### src/rtl/result_select_arb.sv
// Registered N-to-1 result selector with a valid/ready handshake on every source and on the output.
// Supports fixed-priority or round-robin arbitration, plus a forced-select override.
module result_select_arb #(
    parameter int WIDTH  = 32,
    parameter int NUM_IN = 8,
    parameter int MODE   = 0,
    parameter int SEL_W  = $clog2(NUM_IN)
) (
    input  logic                    clk,
    input  logic                    rst_n,
    input  logic [NUM_IN*WIDTH-1:0] in_data,
    input  logic [NUM_IN-1:0]       in_valid,
    output logic [NUM_IN-1:0]       in_ready,
    input  logic                    force_en,
    input  logic [SEL_W-1:0]        force_sel,
    output logic [WIDTH-1:0]        out_data,
    output logic [SEL_W-1:0]        out_sel,
    output logic                    out_valid,
    input  logic                    out_ready
);

    logic [SEL_W-1:0]  rr_ptr;
    logic [NUM_IN-1:0] fp_grant;
    logic [NUM_IN-1:0] upper_mask;
    logic [NUM_IN-1:0] masked_valid;
    logic [NUM_IN-1:0] masked_grant;
    logic [NUM_IN-1:0] rr_grant;
    logic [NUM_IN-1:0] force_grant;
    logic [NUM_IN-1:0] grant;
    logic [SEL_W-1:0]  grant_idx;
    logic [WIDTH-1:0]  grant_data;
    logic [SEL_W-1:0]  next_ptr;
    logic              can_load;
    logic              accept;

    // x & -x isolates the lowest set bit; the round-robin search first looks at or above rr_ptr, then wraps.
    assign fp_grant     = in_valid & (~in_valid + NUM_IN'(1));
    assign upper_mask   = ~((NUM_IN'(1) << rr_ptr) - NUM_IN'(1));
    assign masked_valid = in_valid & upper_mask;
    assign masked_grant = masked_valid & (~masked_valid + NUM_IN'(1));
    assign rr_grant     = (|masked_valid) ? masked_grant : fp_grant;

    always_comb begin
        force_grant = '0;
        for (int i = 0; i < NUM_IN; i++) begin
            force_grant[i] = in_valid[i] && (force_sel == SEL_W'(i));
        end
    end

    always_comb begin
        if (force_en) begin
            grant = force_grant;
        end else if (MODE == 1) begin
            grant = rr_grant;
        end else begin
            grant = fp_grant;
        end
    end

    always_comb begin
        grant_idx  = '0;
        grant_data = '0;
        for (int i = 0; i < NUM_IN; i++) begin
            if (grant[i]) begin
                grant_idx  = grant_idx | SEL_W'(i);
                grant_data = grant_data | in_data[i*WIDTH +: WIDTH];
            end
        end
    end

    assign next_ptr = (grant_idx == SEL_W'(NUM_IN - 1)) ? '0 : grant_idx + SEL_W'(1);
    assign can_load = !out_valid || out_ready;
    assign in_ready = (rst_n && can_load) ? grant : '0;
    assign accept   = |in_ready;

    always_ff @(posedge clk) begin
        if (!rst_n) begin
            out_valid <= 1'b0;
            out_data  <= '0;
            out_sel   <= '0;
            rr_ptr    <= '0;
        end else if (accept) begin
            out_valid <= 1'b1;
            out_data  <= grant_data;
            out_sel   <= grant_idx;
            if (MODE == 1 && !force_en) begin
                rr_ptr <= next_ptr;
            end
        end else if (out_ready) begin
            out_valid <= 1'b0;
        end
    end

endmodule

### config.mk
export PLATFORM = asap7
export DESIGN_NAME = result_select_arb
export DESIGN_NICKNAME = d
export VERILOG_FILES = /design/src/rtl/result_select_arb.sv
export SDC_FILE = /design/constraint.sdc
export NUM_CORES = 1
export LEC_CHECK = 0
export ABC_AREA = 1
export BUFFER_PORTS_ARGS = -buffer_cell BUFx2_ASAP7_75t_R
export CORE_ASPECT_RATIO = 1.1
export CORE_MARGIN = 1
export CORE_UTILIZATION = 43
export CORNER = WC
export CTS_CLUSTER_SIZE = 30
export DETAILED_ROUTE_END_ITERATION = 6
export GPL_TIMING_DRIVEN = 0
export PLACE_DENSITY_LB_ADDON = 0.25
export SKIP_CTS_REPAIR_TIMING = 1
export SYNTH_ARGS = -nofsm -noshare
export SYNTH_HDL_FRONTEND = slang
export SYNTH_SLANG_ARGS = --single-unit
### constraint.sdc
# times in ps, capacitances in fF
create_clock -name clk -period 423 [get_ports clk]
set_input_delay 42.3 -clock clk [delete_from_list [all_inputs] [get_ports clk]]
set_output_delay 42.3 -clock clk [all_outputs]
set_load 0.5 [all_outputs]
### asap7_excerpts/config.mk
# Some lines of asap7/config.mk
# A value set with ?= is a default, which the design's own settings replace.
export DONT_USE_CELLS          = *x1p*_ASAP7* *xp*_ASAP7*
export DONT_USE_CELLS          += SDF* ICG*
export IO_PLACER_H             ?= M4
export IO_PLACER_V             ?= M5
export PLACE_DENSITY ?= 0.60
export MIN_ROUTING_LAYER       ?= M2
export MIN_CLK_ROUTING_LAYER   ?= M4
export MAX_ROUTING_LAYER       ?= M7
### asap7_excerpts/tech.lef
# Some lines of asap7/lef/asap7_tech_1x_201209.lef
LAYER M1
  TYPE ROUTING ;
  DIRECTION VERTICAL ;
  PITCH 0.036 ;
  WIDTH 0.018 ;
END M1
LAYER M2
  TYPE ROUTING ;
  DIRECTION HORIZONTAL ;
  WIDTH 0.018 ;
  PITCH 0.045 0.036 ;
END M2
LAYER M3
  TYPE ROUTING ;
  DIRECTION VERTICAL ;
  PITCH 0.036 ;
  WIDTH 0.018 ;
END M3
LAYER M4
  TYPE ROUTING ;
  DIRECTION HORIZONTAL ;
  PITCH 0.048 ;
  WIDTH 0.024 ;
END M4
LAYER M5
  TYPE ROUTING ;
  DIRECTION VERTICAL ;
  PITCH 0.048 ;
  WIDTH 0.024 ;
END M5
LAYER M6
  TYPE ROUTING ;
  DIRECTION HORIZONTAL ;
  PITCH 0.064 ;
  WIDTH 0.032 ;
END M6
LAYER M7
  TYPE ROUTING ;
  DIRECTION VERTICAL ;
  PITCH 0.064 ;
  WIDTH 0.032 ;
  TYPE ROUTING ;
  DIRECTION VERTICAL ;
END M7
# Some lines of asap7/lef/asap7sc7p5t_28_R_1x_220121a.lef
SITE asap7sc7p5t
  CLASS CORE ;
  SIZE 0.054 BY 0.270 ;
END asap7sc7p5t
### asap7_excerpts/setRC.tcl
# Some lines of asap7/setRC.tcl
# Resistance in kohm and capacitance in fF, per um of wire. Final timing uses extracted values instead.
set_layer_rc -layer M2 -resistance 4.62311E-02 -capacitance 1.84542E-01
set_layer_rc -layer M3 -resistance 3.63251E-02 -capacitance 1.53955E-01
set_layer_rc -layer M4 -resistance 2.03083E-02 -capacitance 1.89434E-01
set_layer_rc -layer M5 -resistance 1.93005E-02 -capacitance 1.71593E-01
set_layer_rc -layer M6 -resistance 1.18619E-02 -capacitance 1.76146E-01
set_layer_rc -layer M7 -resistance 1.25311E-02 -capacitance 1.47030E-01
set_wire_rc -signal -resistance 3.23151E-02 -capacitance 1.73323E-01
set_wire_rc -clock -resistance 5.13971E-02 -capacitance 1.44549E-01
### asap7_excerpts/cells.lib
/* An excerpt, not the whole library; the values are those that the flow read. It holds, for a
   selection of cell families, the type with the most instances after synthesis (run 1). Some cells
   of the worst setup path after layout (run 1) are included. Delay tables are given for some arcs
   of that path. Where several tables fit an arc's edges, the slowest sets its delay; tables that
   set no delay on this path are left out. All files have the units and conditions of the first.
   Everything else is left out. */
/* asap7/lib/NLDM/asap7sc7p5t_AO_RVT_SS_nldm_211120.lib.gz */
library (asap7sc7p5t_AO_RVT_SS_nldm_211120) {
  delay_model : table_lookup;
  capacitive_load_unit (1,ff);
  leakage_power_unit : "1pW";
  time_unit : "1ps";
  voltage_unit : "1V";
  nom_temperature : 100;
  nom_voltage : 0.63;
  operating_conditions (PVT_0P63V_100C) {
    process : 1;
    temperature : 100;
    voltage : 0.63;
  }
  cell (AOI22x1_ASAP7_75t_R) {
    area : 0.1458;
    leakage_power () {
      value : 2312.98;
    }
    pin (Y) {
      direction : output;
      function : "(!A1 * !B1) + (!A1 * !B2) + (!A2 * !B1) + (!A2 * !B2)";
    }
    pin (A1) {
      direction : input;
      capacitance : 0.987656;
      rise_capacitance : 0.987656;
      fall_capacitance : 0.974567;
    }
    pin (A2) {
      direction : input;
      capacitance : 1.12209;
      rise_capacitance : 1.12209;
      fall_capacitance : 1.12164;
    }
    pin (B1) {
      direction : input;
      capacitance : 0.901128;
      rise_capacitance : 0.901128;
      fall_capacitance : 0.89825;
    }
    pin (B2) {
      direction : input;
      capacitance : 1.03835;
      rise_capacitance : 1.02874;
      fall_capacitance : 1.03835;
    }
  }
}
/* asap7/lib/NLDM/asap7sc7p5t_INVBUF_RVT_SS_nldm_220122.lib.gz */
library (asap7sc7p5t_INVBUF_RVT_SS_nldm_211120) {
  lu_table_template (delay_template_7x7_x1) {
    variable_1 : input_net_transition;
    variable_2 : total_output_net_capacitance;
  }
  cell (BUFx6f_ASAP7_75t_R) {
    area : 0.1458;
    pin (Y) {
      direction : output;
      function : "A";
      timing () {
        related_pin : "A";
        timing_sense : positive_unate;
        timing_type : combinational;
        cell_rise (delay_template_7x7_x1) {
          index_1 ("5, 10, 20, 40, 80, 160, 320");
          index_2 ("2.88, 5.76, 11.52, 23.04, 46.08, 92.16, 184.32");
          values ( \
            "20.5335, 24.3213, 31.0418, 43.7513, 68.6791, 118.332, 217.476", \
            "22.4354, 26.2877, 32.9521, 45.683, 70.6435, 120.283, 219.439", \
            "26.0903, 29.8465, 36.5101, 49.2132, 74.2049, 123.891, 223.056", \
            "32.6793, 36.4116, 43.1712, 55.8653, 80.8319, 130.511, 229.672", \
            "41.9632, 45.89, 52.7456, 65.4894, 90.5078, 140.126, 239.295", \
            "55.0518, 59.2984, 66.3618, 79.146, 104.113, 153.693, 252.871", \
            "72.2747, 77.3622, 84.9622, 97.9026, 122.668, 172.183, 271.924" \
          );
        }
      }
    }
    pin (A) {
      direction : input;
      capacitance : 1.11924;
      rise_capacitance : 1.11924;
      fall_capacitance : 1.11802;
    }
  }
  cell (INVx1_ASAP7_75t_R) {
    area : 0.04374;
    leakage_power () {
      value : 707.158;
    }
    pin (Y) {
      direction : output;
      function : "!A";
    }
    pin (A) {
      direction : input;
      capacitance : 0.578766;
      rise_capacitance : 0.578766;
      fall_capacitance : 0.578112;
    }
  }
}
/* asap7/lib/NLDM/asap7sc7p5t_OA_RVT_SS_nldm_211120.lib.gz */
library (asap7sc7p5t_OA_RVT_SS_nldm_211120) {
  lu_table_template (delay_template_7x7_x1) {
    variable_1 : input_net_transition;
    variable_2 : total_output_net_capacitance;
  }
  cell (OAI21x1_ASAP7_75t_R) {
    area : 0.11664;
    pin (Y) {
      direction : output;
      function : "(!A1 * !A2) + (!B)";
      timing () {
        related_pin : "B";
        timing_sense : negative_unate;
        timing_type : combinational;
        when : "(!A1 * A2)";
        cell_fall (delay_template_7x7_x1) {
          index_1 ("5, 10, 20, 40, 80, 160, 320");
          index_2 ("0.72, 1.44, 2.88, 5.76, 11.52, 23.04, 46.08");
          values ( \
            "11.4153, 14.6976, 21.1678, 33.7366, 58.9104, 109.034, 209.31", \
            "12.956, 16.2643, 22.6897, 35.372, 60.4675, 110.628, 210.918", \
            "16.2831, 19.6217, 26.0018, 38.6751, 63.8983, 114.026, 214.193", \
            "21.2404, 25.5968, 32.918, 45.6785, 70.674, 120.624, 220.797", \
            "27.8851, 33.9448, 43.7124, 59.3138, 84.8061, 134.846, 234.697", \
            "37.1255, 45.199, 58.4517, 79.5789, 112.051, 162.29, 262.003", \
            "50.0386, 60.8046, 78.3693, 106.97, 150.131, 216.462, 319.775" \
          );
        }
      }
    }
    pin (A1) {
      direction : input;
      capacitance : 1.02824;
      rise_capacitance : 1.02824;
      fall_capacitance : 1.01848;
    }
    pin (A2) {
      direction : input;
      capacitance : 0.874367;
      rise_capacitance : 0.874367;
      fall_capacitance : 0.872499;
    }
    pin (B) {
      direction : input;
      capacitance : 1.16756;
      rise_capacitance : 1.16664;
      fall_capacitance : 1.16756;
    }
  }
}
/* asap7/lib/NLDM/asap7sc7p5t_SIMPLE_RVT_SS_nldm_211120.lib.gz */
library (asap7sc7p5t_SIMPLE_RVT_SS_nldm_211120) {
  lu_table_template (delay_template_7x7_x1) {
    variable_1 : input_net_transition;
    variable_2 : total_output_net_capacitance;
  }
  cell (NAND2x1_ASAP7_75t_R) {
    area : 0.08748;
    leakage_power () {
      value : 1019.9;
    }
    pin (Y) {
      direction : output;
      function : "(!A) + (!B)";
    }
    pin (A) {
      direction : input;
      capacitance : 0.924899;
      rise_capacitance : 0.924899;
      fall_capacitance : 0.89242;
    }
    pin (B) {
      direction : input;
      capacitance : 0.924444;
      rise_capacitance : 0.924352;
      fall_capacitance : 0.924444;
    }
  }
  cell (NOR2x1_ASAP7_75t_R) {
    area : 0.08748;
    leakage_power () {
      value : 1352.53;
    }
    pin (Y) {
      direction : output;
      function : "(!A * !B)";
    }
    pin (A) {
      direction : input;
      capacitance : 0.940205;
      rise_capacitance : 0.913092;
      fall_capacitance : 0.940205;
    }
    pin (B) {
      direction : input;
      capacitance : 0.955654;
      rise_capacitance : 0.955654;
      fall_capacitance : 0.953931;
    }
  }
  cell (NOR2x2_ASAP7_75t_R) {
    area : 0.1458;
    pin (Y) {
      direction : output;
      function : "(!A * !B)";
      timing () {
        related_pin : "B";
        timing_sense : negative_unate;
        timing_type : combinational;
        cell_rise (delay_template_7x7_x1) {
          index_1 ("5, 10, 20, 40, 80, 160, 320");
          index_2 ("1.44, 2.88, 5.76, 11.52, 23.04, 46.08, 92.16");
          values ( \
            "12.3459, 17.1051, 26.3921, 44.7847, 81.5403, 154.86, 301.297", \
            "13.7736, 18.5848, 27.926, 46.3576, 82.9721, 156.307, 302.844", \
            "16.6781, 21.4803, 30.8185, 49.2726, 85.8668, 159.17, 305.61", \
            "20.7427, 27.0768, 37.1449, 55.6709, 92.3044, 165.312, 311.849", \
            "25.6614, 34.1829, 47.7069, 68.4338, 105.231, 178.364, 324.004", \
            "31.064, 42.6619, 60.8391, 88.4123, 131.155, 204.422, 350.074", \
            "36.9558, 51.8464, 76.2493, 112.993, 170.197, 256.391, 402.976" \
          );
        }
      }
    }
    pin (A) {
      direction : input;
      capacitance : 1.81013;
      rise_capacitance : 1.75854;
      fall_capacitance : 1.81013;
    }
    pin (B) {
      direction : input;
      capacitance : 1.92722;
      rise_capacitance : 1.92722;
      fall_capacitance : 1.9247;
    }
  }
}
### Use of the excerpt's cells after synthesis (run 1)

Cells by type
* INVx1: count 167, total area 7.305 µm²
* NOR2x1: count 160, total area 13.997 µm²
* NAND2x1: count 81, total area 7.086 µm²
* AOI22x1: count 64, total area 9.331 µm²
* OAI21x1: count 38, total area 4.432 µm²
* BUFx6f: count 3, total area 0.437 µm²
* NOR2x2: count 1, total area 0.146 µm²
* other types (13): count 173, total area 27.046 µm²
* all cells: count 687, total area 69.780 µm²

### Slew, load and delay along the final worst setup path (run 1)

Loads are pin plus wire capacitance. Wire resistance can move a delay away from a plain table lookup.

* kind: register to register
* launch clock arrival: 79.7 ps

Arc by arc
* DFFHQNx1: pins CLK -> QN, edge in and out rise -> rise, input wire delay 0.0 ps, input transition 32.6 ps, load capacitance 1.56 fF, cell delay 87.3 ps, arrival at the output 167.0 ps
* NOR2x1: pins B -> Y, edge in and out rise -> fall, input wire delay 0.1 ps, input transition 40.6 ps, load capacitance 3.12 fF, cell delay 35.0 ps, arrival at the output 202.1 ps
* NOR2x2: pins B -> Y, edge in and out fall -> rise, input wire delay 0.7 ps, input transition 40.7 ps, load capacitance 6.26 fF, cell delay 38.5 ps, arrival at the output 241.4 ps
* OAI21x1: pins B -> Y, edge in and out rise -> fall, input wire delay 1.2 ps, input transition 56.4 ps, load capacitance 1.77 fF, cell delay 30.9 ps, arrival at the output 273.4 ps
* NAND2x2: pins A -> Y, edge in and out fall -> rise, input wire delay 0.1 ps, input transition 42.6 ps, load capacitance 3.05 fF, cell delay 33.6 ps, arrival at the output 307.1 ps
* NOR2x2: pins A -> Y, edge in and out rise -> fall, input wire delay 0.6 ps, input transition 37.6 ps, load capacitance 4.86 fF, cell delay 32.3 ps, arrival at the output 340.1 ps
* NAND2x2: pins B -> Y, edge in and out fall -> rise, input wire delay 0.6 ps, input transition 36.5 ps, load capacitance 4.78 fF, cell delay 34.7 ps, arrival at the output 375.3 ps
* BUFx6f: pins A -> Y, edge in and out rise -> rise, input wire delay 0.2 ps, input transition 59.1 ps, load capacitance 9.53 fF, cell delay 45.1 ps, arrival at the output 420.7 ps
* BUFx12f: pins A -> Y, edge in and out rise -> rise, input wire delay 0.4 ps, input transition 30.5 ps, load capacitance 5.46 fF, cell delay 29.4 ps, arrival at the output 450.5 ps
* OAI21x1: pins A2 -> Y, edge in and out rise -> fall, input wire delay 0.6 ps, input transition 14.4 ps, load capacitance 1.10 fF, cell delay 15.2 ps, arrival at the output 466.3 ps
* NOR2x1: pins A -> Y, edge in and out fall -> rise, input wire delay 0.1 ps, input transition 35.6 ps, load capacitance 0.60 fF, cell delay 20.5 ps, arrival at the output 486.9 ps

* arrival time: 486.9 ps
* required time: 483.3 ps
* slack: -3.6 ps

==> metrics.cfg, run 1 <==
[timing]
worst_clock_skew_ps = 3.979
whs_ps = 15.57
worst_pin_slew_ps = 129.5
slew_viol_final = 0
fin_setup_tns_ps = -7.556
max_freq_mhz = 2344
finalWorstSetupSlack_ps = -3.611
min_period_ps = 426.6
hold_violations = 0
finalCritPeriodShare_pct = 100.9
rsz0062_at_grt = yes
finalSetupViolations = 6
slew_headroom_pct = 59.52

[logic_synthesis]
netlist_instances = 687
avgSynthCellArea_um2 = 0.1016
synth_cell_types = 20
synth_xor_area_share_pct = 0
synth-seq-cells = 36
ys_warn_count = 1
yosys.area_share.simple_pct = 39.80
synthesis.area_um2 = 69.78
ys_seq_area_share_pct = 15.04
yosys.area_share.adder_pct = 0
synth_compound_area_share_pct = 30.03
synth_nets = 958
synth_comb_area_leader = simple AND/OR/NAND/NOR gates

[global_routing]
grtUsageTotal_pct = 11.68
grt_max_degree = 12
grt-ovfl-total = 0
grt_pass1_vias = 6509
grt_pass1_wl_mm = 3.116

[cells_and_area]
final_common_cell = BUFx2
final_nets = 1309
fin_area_um2 = 102.0
area_growth_pct = 46.11
layout_common_cells = BUFx2, INVx1, NOR2x1, NAND2x1, AOI22x1
finalNonFillerCells = 1137
num_antenna_cells = 0
drive_above_1_share_pct = 41.29

[run_status]
status = complete, but fails checks
violations = setup timing

[critical_path]
critical_path.startpoint_type = register
crit_path_end_kind = register
max_stage_delay_ps = 87
path_class = register to register
arrival_ps = 487
crit_path_cell_trace = NOR2x1, NOR2x2, OAI21x1, NAND2x2, NOR2x2, NAND2x2, BUFx6f, BUFx12f, OAI21x1, NOR2x1
cp_top_family = simple AND/OR/NAND/NOR gates
cp.required_ps = 483
crit_buf_inv = 2
path_max_fanout = 5
critical-path-slowest-cell = DFFHQNx1

[place]
gp_congestion = 0.5807
placed_cells = 1098
placed_area_um2 = 97.00
dp_hpwl_mm = 1.905
port_buffers = 313

[route]
drtIter0Drc = 48
drt_pre_antenna_iters = 2
postRouteAntennaNets = 0
drc = 0
vias = 6828
wl_per_cell_um = 1.913
dr_wl_m3_um = 889
wirelength_mm = 2.175
viasPerCell = 6.005
routedLengthm2_um = 731
m4_length_um = 272

[clock_network]
clk_path_buf_depth = 2
cts_inserted_buffers = 5
clkSinkCount = 36
root_buffer = BUFx4
cts_tree = built
clk_pin_slew_worst_paths_ps = 33
cts_max_level = 2
clkLatencyLatePin_ps = 80

[pwr]
power.density_nw_per_um2 = 3276
power_leakage_nw = 1233
peakVddDrop_mv = 1.591
total_power_uw = 334.0

[floorplan]
initial_core_util_pct = 43.60
die_width_um = 14.15
die-area_um2 = 217.3
rows = 49
ios = 315
core_um2 = 160.0
die_h_um = 15.36

[run]
maxCapViolCount = 0

[min_path]
min_path_type = input port to register

-- stage by stage --
step	utilization, %	worst slack (ps)
detailed placement	60.61	-116.3
global placement	60.61	-111.8
finish	63.71	-3.611
CTS	61.15	-55.39
floorplan	-	0.09615
global route	63.71	-18.91
-- cell usage after synthesis --
library cell	instances	area share [%]
NAND3x1	2	0.46
BUFx6f	3	0.63
NOR2x2	1	0.21
INVx2	2	0.17
INVx1	167	10
NOR2x1	160	20
NAND2x2	1	0.21
NAND2x1	81	10
DFFHQNx1	36	15
AND2x2	8	1.0
AOI21x1	19	3.2
INVx3	1	0.10
AOI22x1	64	13
OA21x2	3	0.44
BUFx3	5	0.63
NOR3x1	33	7.6
OAI21x1	38	6.4
OAI22x1	32	6.7
AND3x1	1	0.13
BUFx2	30	3.1
-- routing by layer --
| metal | share of wire [%] | global-route usage [%] | vias to the layer above |
|---|---|---|---|
| M7 | 0 | 0 | - |
| M6 | 0 | 0 | 0 |
| M5 | 13 | 8.530 | 0 |
| M4 | 13 | 5.008 | 222 |
| M3 | 41 | 20.23 | 508 |
| M2 | 34 | 24.32 | 3255 |
| M1 | - | - | 2843 |
-- report_power, final --
part           switching [mW]  internal [mW]  leakage (nW)
registers             0.00243         0.0939          98.6
clock network          0.0266         0.0270          14.5
logic                  0.0959         0.0869          1120
total                   0.125          0.208          1230
-- worst min-delay path: stages --
cell,delay [ps]
BUFx2,24
AOI22x1,14
NAND2x1,13
NOR2x1,13
NOR2x1,13
-- registers in the layout (all words and copies together), names as in the netlist --
name,cells
out_sel,3
out_data,32
out_valid,1
-- final timing paths --
| check | startpoint | to | slack [ps] | cells past startpoint |
|---|---|---|---|---|
| setup / recovery | out_valid | out_data[9] | -4 | 10 |
| hold / removal | in_data[200] | out_data[8] | 16 | 5 |
| setup reg to reg | out_valid | out_data[9] | -4 | 10 |
| hold reg to reg | out_data[30] | out_data[30] | 100 | 3 |
-- final cells by class --
cell class | instances | area (µm²)
fillers | 970 | 58.07
multi-input cells | 444 | 49.99
repair buffers | 343 | 26.08
flip-flops and latches | 36 | 10.50
inverters | 170 | 7.567
plain buffers | 38 | 4.097
well taps | 98 | 2.858
clock buffers | 7 | 0.7873
clock inverters | 1 | 0.07290
-- cells by family (layout without fill, tap and decap cells) --
logic type             Yosys count  count (layout)
AND/OR/NAND/NOR                287             288
flip-flops                      36              36
AO/OA/AOI/OAI                  156             156
buffers and inverters          208             559
No activity file was read; power rests on OpenSTA's default activity.
==> run 2, diff against run 1 <==
--- a/config.mk
+++ b/config.mk
@@ -7,10 +7,12 @@
 export LEC_CHECK = 0
 export ABC_AREA = 1
 export BUFFER_PORTS_ARGS = -buffer_cell BUFx2_ASAP7_75t_R
+export CAP_MARGIN = 5
 export CORE_ASPECT_RATIO = 1.1
 export CORE_MARGIN = 1
 export CORE_UTILIZATION = 43
 export CORNER = WC
+export CTS_BUF_LIST = BUFx8_ASAP7_75t_R
 export CTS_CLUSTER_SIZE = 30
 export DETAILED_ROUTE_END_ITERATION = 6
 export GPL_TIMING_DRIVEN = 0
==> run 2 against run 1 <==
- the flow now finishes without violations
- global-route usage about the same
- sequential share of layout area about the same
- cell count increased by 0.35%
- non-clock buffer count increased by 4
- largest power group unchanged
==> metrics.cfg, run 2 (same netlist as run 1, synthesis figures left out) <==
[run_status]
status = finished clean

[cells_and_area]
regMostFlops = out_data
area_growth_pct = 45.76
finalNonFillerCells = 1141  ; +0.35%
largest_reg_flops = 32  ; unchanged
drive_above_1_share_pct = 41.23  ; -0.062 points
num_antenna_cells = 0  ; unchanged
layout_common_cells = BUFx2, INVx1, NOR2x1, NAND2x1, AOI22x1
top_regs = out_data: 32 flops, out_sel: 3 flops, out_valid: 1 flops
final_common_cell = BUFx2
final_nets = 1313  ; +0.31%

[route]
routedLengthm2_um = 743  ; +1.6%
drt_pre_antenna_iters = 4  ; +2
viasPerCell = 5.958  ; -0.79%
m4_length_um = 264  ; -2.9%
drc = 0  ; unchanged
wirelength_mm = 2.175  ; unchanged
top_layer = M5
dr_wl_m3_um = 890  ; +0.11%
wl_per_cell_um = 1.906  ; -0.35%
postRouteAntennaNets = 0  ; unchanged
drtIter0Drc = 53  ; +10%
vias = 6798  ; -0.44%

[floorplan]
initial_core_util_pct = 43.60  ; unchanged
die_h_um = 15.36  ; unchanged
die_width_um = 14.15  ; unchanged
die-area_um2 = 217.3  ; unchanged
rows = 49  ; unchanged
ios = 315  ; unchanged
core_um2 = 160.0  ; unchanged

[clock_network]
clk_pin_slew_worst_paths_ps = 22  ; -11 ps
cts_tree = built
cts_max_level = 2  ; unchanged
clkLatencyLatePin_ps = 67  ; -13 ps
clkSinkCount = 36  ; unchanged
root_buffer = BUFx8
clk_path_buf_depth = 2  ; unchanged
cts_inserted_buffers = 5  ; unchanged

[pwr]
power.density_nw_per_um2 = 3336  ; +1.8%
total_power_uw = 339.3  ; +1.6%
peakVddDrop_mv = 1.513  ; -4.9%
power_leakage_nw = 1220  ; -1.1%

[critical_path]
path_class = input port to output port
cp.required_ps = 381  ; -103 ps
arrival_ps = 374  ; -113 ps
critical_path.startpoint_type = input port
crit_path_end_kind = output port
path_max_fanout = 10  ; +5

[timing]
fin_setup_tns_ps = 0  ; +7.556 ps
slew_viol_final = 0  ; unchanged
min_period_ps = 416.0  ; -10.58 ps
rsz0062_at_grt = yes
worst_pin_slew_ps = 109.1  ; -20.43 ps
hold_violations = 0  ; unchanged
max_freq_mhz = 2404  ; +2.5%
finalCritPeriodShare_pct = 98.35  ; -2.5 points
whs_ps = 16.04  ; +0.4710 ps
finalSetupViolations = 0  ; -6
slew_headroom_pct = 65.91  ; +6.4 points
worst_clock_skew_ps = 2.386  ; -1.593 ps

[global_routing]
grt_pass1_wl_mm = 3.122  ; +0.19%
grt_max_degree = 12  ; unchanged
grt_pass1_vias = 6512  ; +0.046%
grtUsageTotal_pct = 11.72  ; +0.039 points
grt-ovfl-total = 0  ; unchanged

[place]
placed_cells = 1098  ; unchanged
port_buffers = 313  ; unchanged
gp_congestion = 0.5807  ; unchanged
dp_hpwl_mm = 1.905  ; unchanged

[min_path]
min_path_type = input port to register

[run]
maxCapViolCount = 0  ; unchanged

run 2: cell count changes in the layout (fill, tap and decap cells not counted):
| cell | before | now |
|---|---|---|
| NAND2x2 | 6 | 4 |
| INVx1 | 164 | 165 |
| BUFx6f | 4 | 3 |
| BUFx12f | 10 | 7 |
| INVx2 | 4 | 5 |
| BUFx10 | 1 | 0 |
| BUFx8 | 0 | 5 |
| BUFx4 | 5 | 1 |
| NAND2x1 | 77 | 79 |
| BUFx2 | 355 | 361 |
run 2: final timing paths:
| path | from | end | slack, ps | depth (start not counted) |
|---|---|---|---|---|
| setup reg to reg | out_valid | out_data[14] | 8 | 11 |
| hold / removal | rst_n | out_data[14] | 16 | 3 |
| setup / recovery | force_en | in_ready[6] | 7 | 8 |
| hold reg to reg | out_data[15] | out_data[15] | 101 | 3 |
run 2: layout make-up:
class                           instances  area [µm²]
Buffer                                 38       4.053
Clock buffer                            5      0.8748
Clock inverter                          3      0.1750
Fill cell                             977       58.32
Inverter                              170       7.567
Multi-Input combinational cell        444       49.88
Sequential cell                        36       10.50
Tap cell                               98       2.858
Timing Repair Buffer                  347       25.81
run 2: per-stage QoR:
step | worst slack (ps) | cell area (µm²) | utilization [%]
5_1_grt | -9.570 | 101.7 | 63.56
6_report | 6.967 | 101.7 | 63.56
2_1_floorplan | 0.09615 | 71.33 | -
3_3_place_gp | -111.8 | 97.00 | 60.61
3_5_place_dp | -116.3 | 97.00 | 60.61
4_1_cts | -52.76 | 98.05 | 61.27
run 2: worst max-delay path: stages:
cell and delay, ps:
BUFx2 42, NOR2x2 31, AND3x2 56, NAND2x1 18, AOI21x1 53, BUFx4f 63
AND2x2 38, BUFx2 25
run 2: where the power goes:
part / total, mW / switching, mW / internal (mW)
clock network: 0.0608 / 0.0278 / 0.0330
logic: 0.182 / 0.0950 / 0.0855
registers: 0.0969 / 0.00243 / 0.0944
total: 0.339 / 0.125 / 0.213
run 2: metal layers:
metal  vias to the layer above  GRT usage [%]
M7                           -              0
M6                           0              0
M5                           0          8.530
M4                         222          5.120
M3                         493          20.29
M2                        3232          24.35
M1                        2851              -
==> run 3, diff against run 2 <==
--- a/config.mk
+++ b/config.mk
@@ -6,7 +6,7 @@
 export NUM_CORES = 1
 export LEC_CHECK = 0
 export ABC_AREA = 1
-export BUFFER_PORTS_ARGS = -buffer_cell BUFx2_ASAP7_75t_R
+export BUFFER_PORTS_ARGS = -buffer_cell BUFx4_ASAP7_75t_R
 export CAP_MARGIN = 5
 export CORE_ASPECT_RATIO = 1.1
 export CORE_MARGIN = 1
==> run 3 against run 2 <==
- combinational power grew 12%
- flip-flop and latch count did not move
- count of clock-buffer cells in the layout up 1
==> metrics.cfg, run 3 (same netlist as run 1, synthesis figures left out) <==
[critical_path]
r2r-start = out_valid
crit_cells = 8  ; unchanged
cp.required_ps = 381  ; about the same
r2r_end = out_data[9]
arrival_ps = 371  ; -3 ps
critical-path-top-cell-by-count = BUFx4
critical_path.startpoint_type = input port
cp-startpoint = force_en
crit_path_end_kind = output port
critical-path-slowest-cell = AND3x2
reg2reg_slack_ps = 14  ; +6 ps
path_class = input port to output port
reg2regPathDepth = 10  ; -1
crit_buf_inv = 3  ; unchanged
max_stage_delay_ps = 55  ; -8 ps
crit_path_cell_trace = BUFx4, NOR2x2, AND3x2, NAND2x1, AOI21x1, BUFx6f, AND2x2, BUFx4
cp_top_family = simple AND/OR/NAND/NOR gates
path_max_fanout = 10  ; unchanged

[timing]
worst_pin_slew_ps = 114.0  ; +4.938 ps
finalWorstSetupSlack_ps = 10.08  ; +3.116 ps
worst_clock_skew_ps = 1.768  ; -0.6182 ps
fin_setup_tns_ps = 0  ; unchanged
finalSetupViolations = 0  ; unchanged
hold_violations = 0  ; unchanged
max_freq_mhz = 2422  ; +0.75%
slew_viol_final = 0  ; unchanged
rsz0062_at_grt = yes
slew_headroom_pct = 64.36  ; -1.5 points
finalCritPeriodShare_pct = 97.62  ; -0.74 points
whs_ps = 15.70  ; -0.3389 ps
min_period_ps = 412.9  ; -3.116 ps

[place]
dp_hpwl_mm = 1.954  ; +2.6%
placed_area_um2 = 106.1  ; +9.4%
gp_congestion = 0.5779  ; -0.48%
placed_cells = 1098  ; unchanged
pre_cts_ws_ps = -112.2  ; +4.049 ps
port_buffers = 313  ; unchanged

[clock_network]
root_buffer = BUFx8
clk_path_buf_depth = 2  ; unchanged
clkLatencyLatePin_ps = 66  ; about the same
cts_inserted_buffers = 5  ; unchanged
cts_tree = built
clkSinkCount = 36  ; unchanged
clk_pin_slew_worst_paths_ps = 21  ; about the same
cts_max_level = 2  ; unchanged

[min_path]
holdPathStages = 3  ; unchanged
min_to = out_data[15]
hp-start = rst_n
min_path_type = input port to register

[route]
vias = 6970  ; +2.5%
viasPerCell = 6.130  ; +2.9%
drtIter0Drc = 84  ; +58%
wirelength_mm = 2.224  ; +2.3%
postRouteAntennaNets = 0  ; unchanged
wl_per_cell_um = 1.956  ; +2.6%
drc = 0  ; unchanged
drt_pre_antenna_iters = 4  ; unchanged

[cells_and_area]
final_nets = 1309  ; -0.30%
drive_above_1_share_pct = 40.90  ; -0.32 points
fin_area_um2 = 110.4  ; +8.6%
regMostFlops = out_data
finalNonFillerCells = 1137  ; -0.35%
final_common_cell = BUFx4
largest_reg_flops = 32  ; unchanged
area_growth_pct = 58.25
num_antenna_cells = 0  ; unchanged
fillers = 941  ; -3.7%
top_regs = out_data: 32 flops, out_sel: 3 flops, out_valid: 1 flops
utilization_pct = 69.01  ; +5.4 points
layout_common_cells = BUFx4, INVx1, NOR2x1, NAND2x1, AOI22x1

[global_routing]
grtUsageTotal_pct = 12.15  ; +0.44 points
use_m2_pct = 25.70  ; +1.3 points
grt_pass1_wl_mm = 3.243  ; +3.9%
use_m4_pct = 5.379  ; +0.26 points
grt.busiest_layer = M2
grt_max_degree = 11  ; -1
grt_pass1_vias = 6582  ; +1.1%
use_m3_pct = 20.93  ; +0.64 points
grt-ovfl-total = 0  ; unchanged

[floorplan]
die-area_um2 = 217.3  ; unchanged
core_um2 = 160.0  ; unchanged
rows = 49  ; unchanged
initial_core_util_pct = 43.60  ; unchanged
die_width_um = 14.15  ; unchanged
die_h_um = 15.36  ; unchanged
ios = 315  ; unchanged

[pwr]
power.density_nw_per_um2 = 3303  ; -0.98%
power_leakage_nw = 1472  ; +21%
peakVddDrop_mv = 1.653  ; +9.3%
total_power_uw = 364.7  ; +7.5%

[run_status]
status = finished clean

[run]
maxCapViolCount = 0  ; unchanged

run 3: final cells by class:
class | count | area, µm² | area share, %
tap | 98 | 2.858 | 2.588
inverter | 170 | 7.567 | 6.852
clock buffer | 6 | 1.050 | 0.9506
timing repair buffer | 344 | 34.48 | 31.23
clock inverter | 2 | 0.08748 | 0.07922
sequential | 36 | 10.50 | 9.506
multi-input combinational | 444 | 49.88 | 45.17
buffer | 37 | 4.010 | 3.631
run 3: layer usage:
layer / vias up / wire length [µm]
M6: 0 / 0
M4: 221 / 273
M1: 2843 / -
M5: 0 / 287
M7: - / 0
M3: 490 / 912
M2: 3416 / 750
run 3: power breakdown:
group | switching, mW | total [mW] | internal, mW | leakage [nW]
logic | 0.0944 | 0.203 | 0.107 | 1350
clock network | 0.0264 | 0.0647 | 0.0383 | 20.5
registers | 0.00247 | 0.0970 | 0.0944 | 98.6
run 3: worst reg2reg max path: cells and delay by family (launching register included):
family                 cells  stage delay, ps
AND/OR/NAND/NOR            6             181
flip-flops                 1              83
buffers and inverters      2              75
AO/OA/AOI/OAI              2              52
run 3: how the worst max path moves through the flow:
stage | slack, ps | end
finish | 10 | in_ready[6]
global route | -5 | out_data[10]
CTS | -59 | in_ready[6]
detailed placement | -112 | out_data[19]
global placement | -106 | out_data[22]
floorplan | 0.1 | out_data[15]
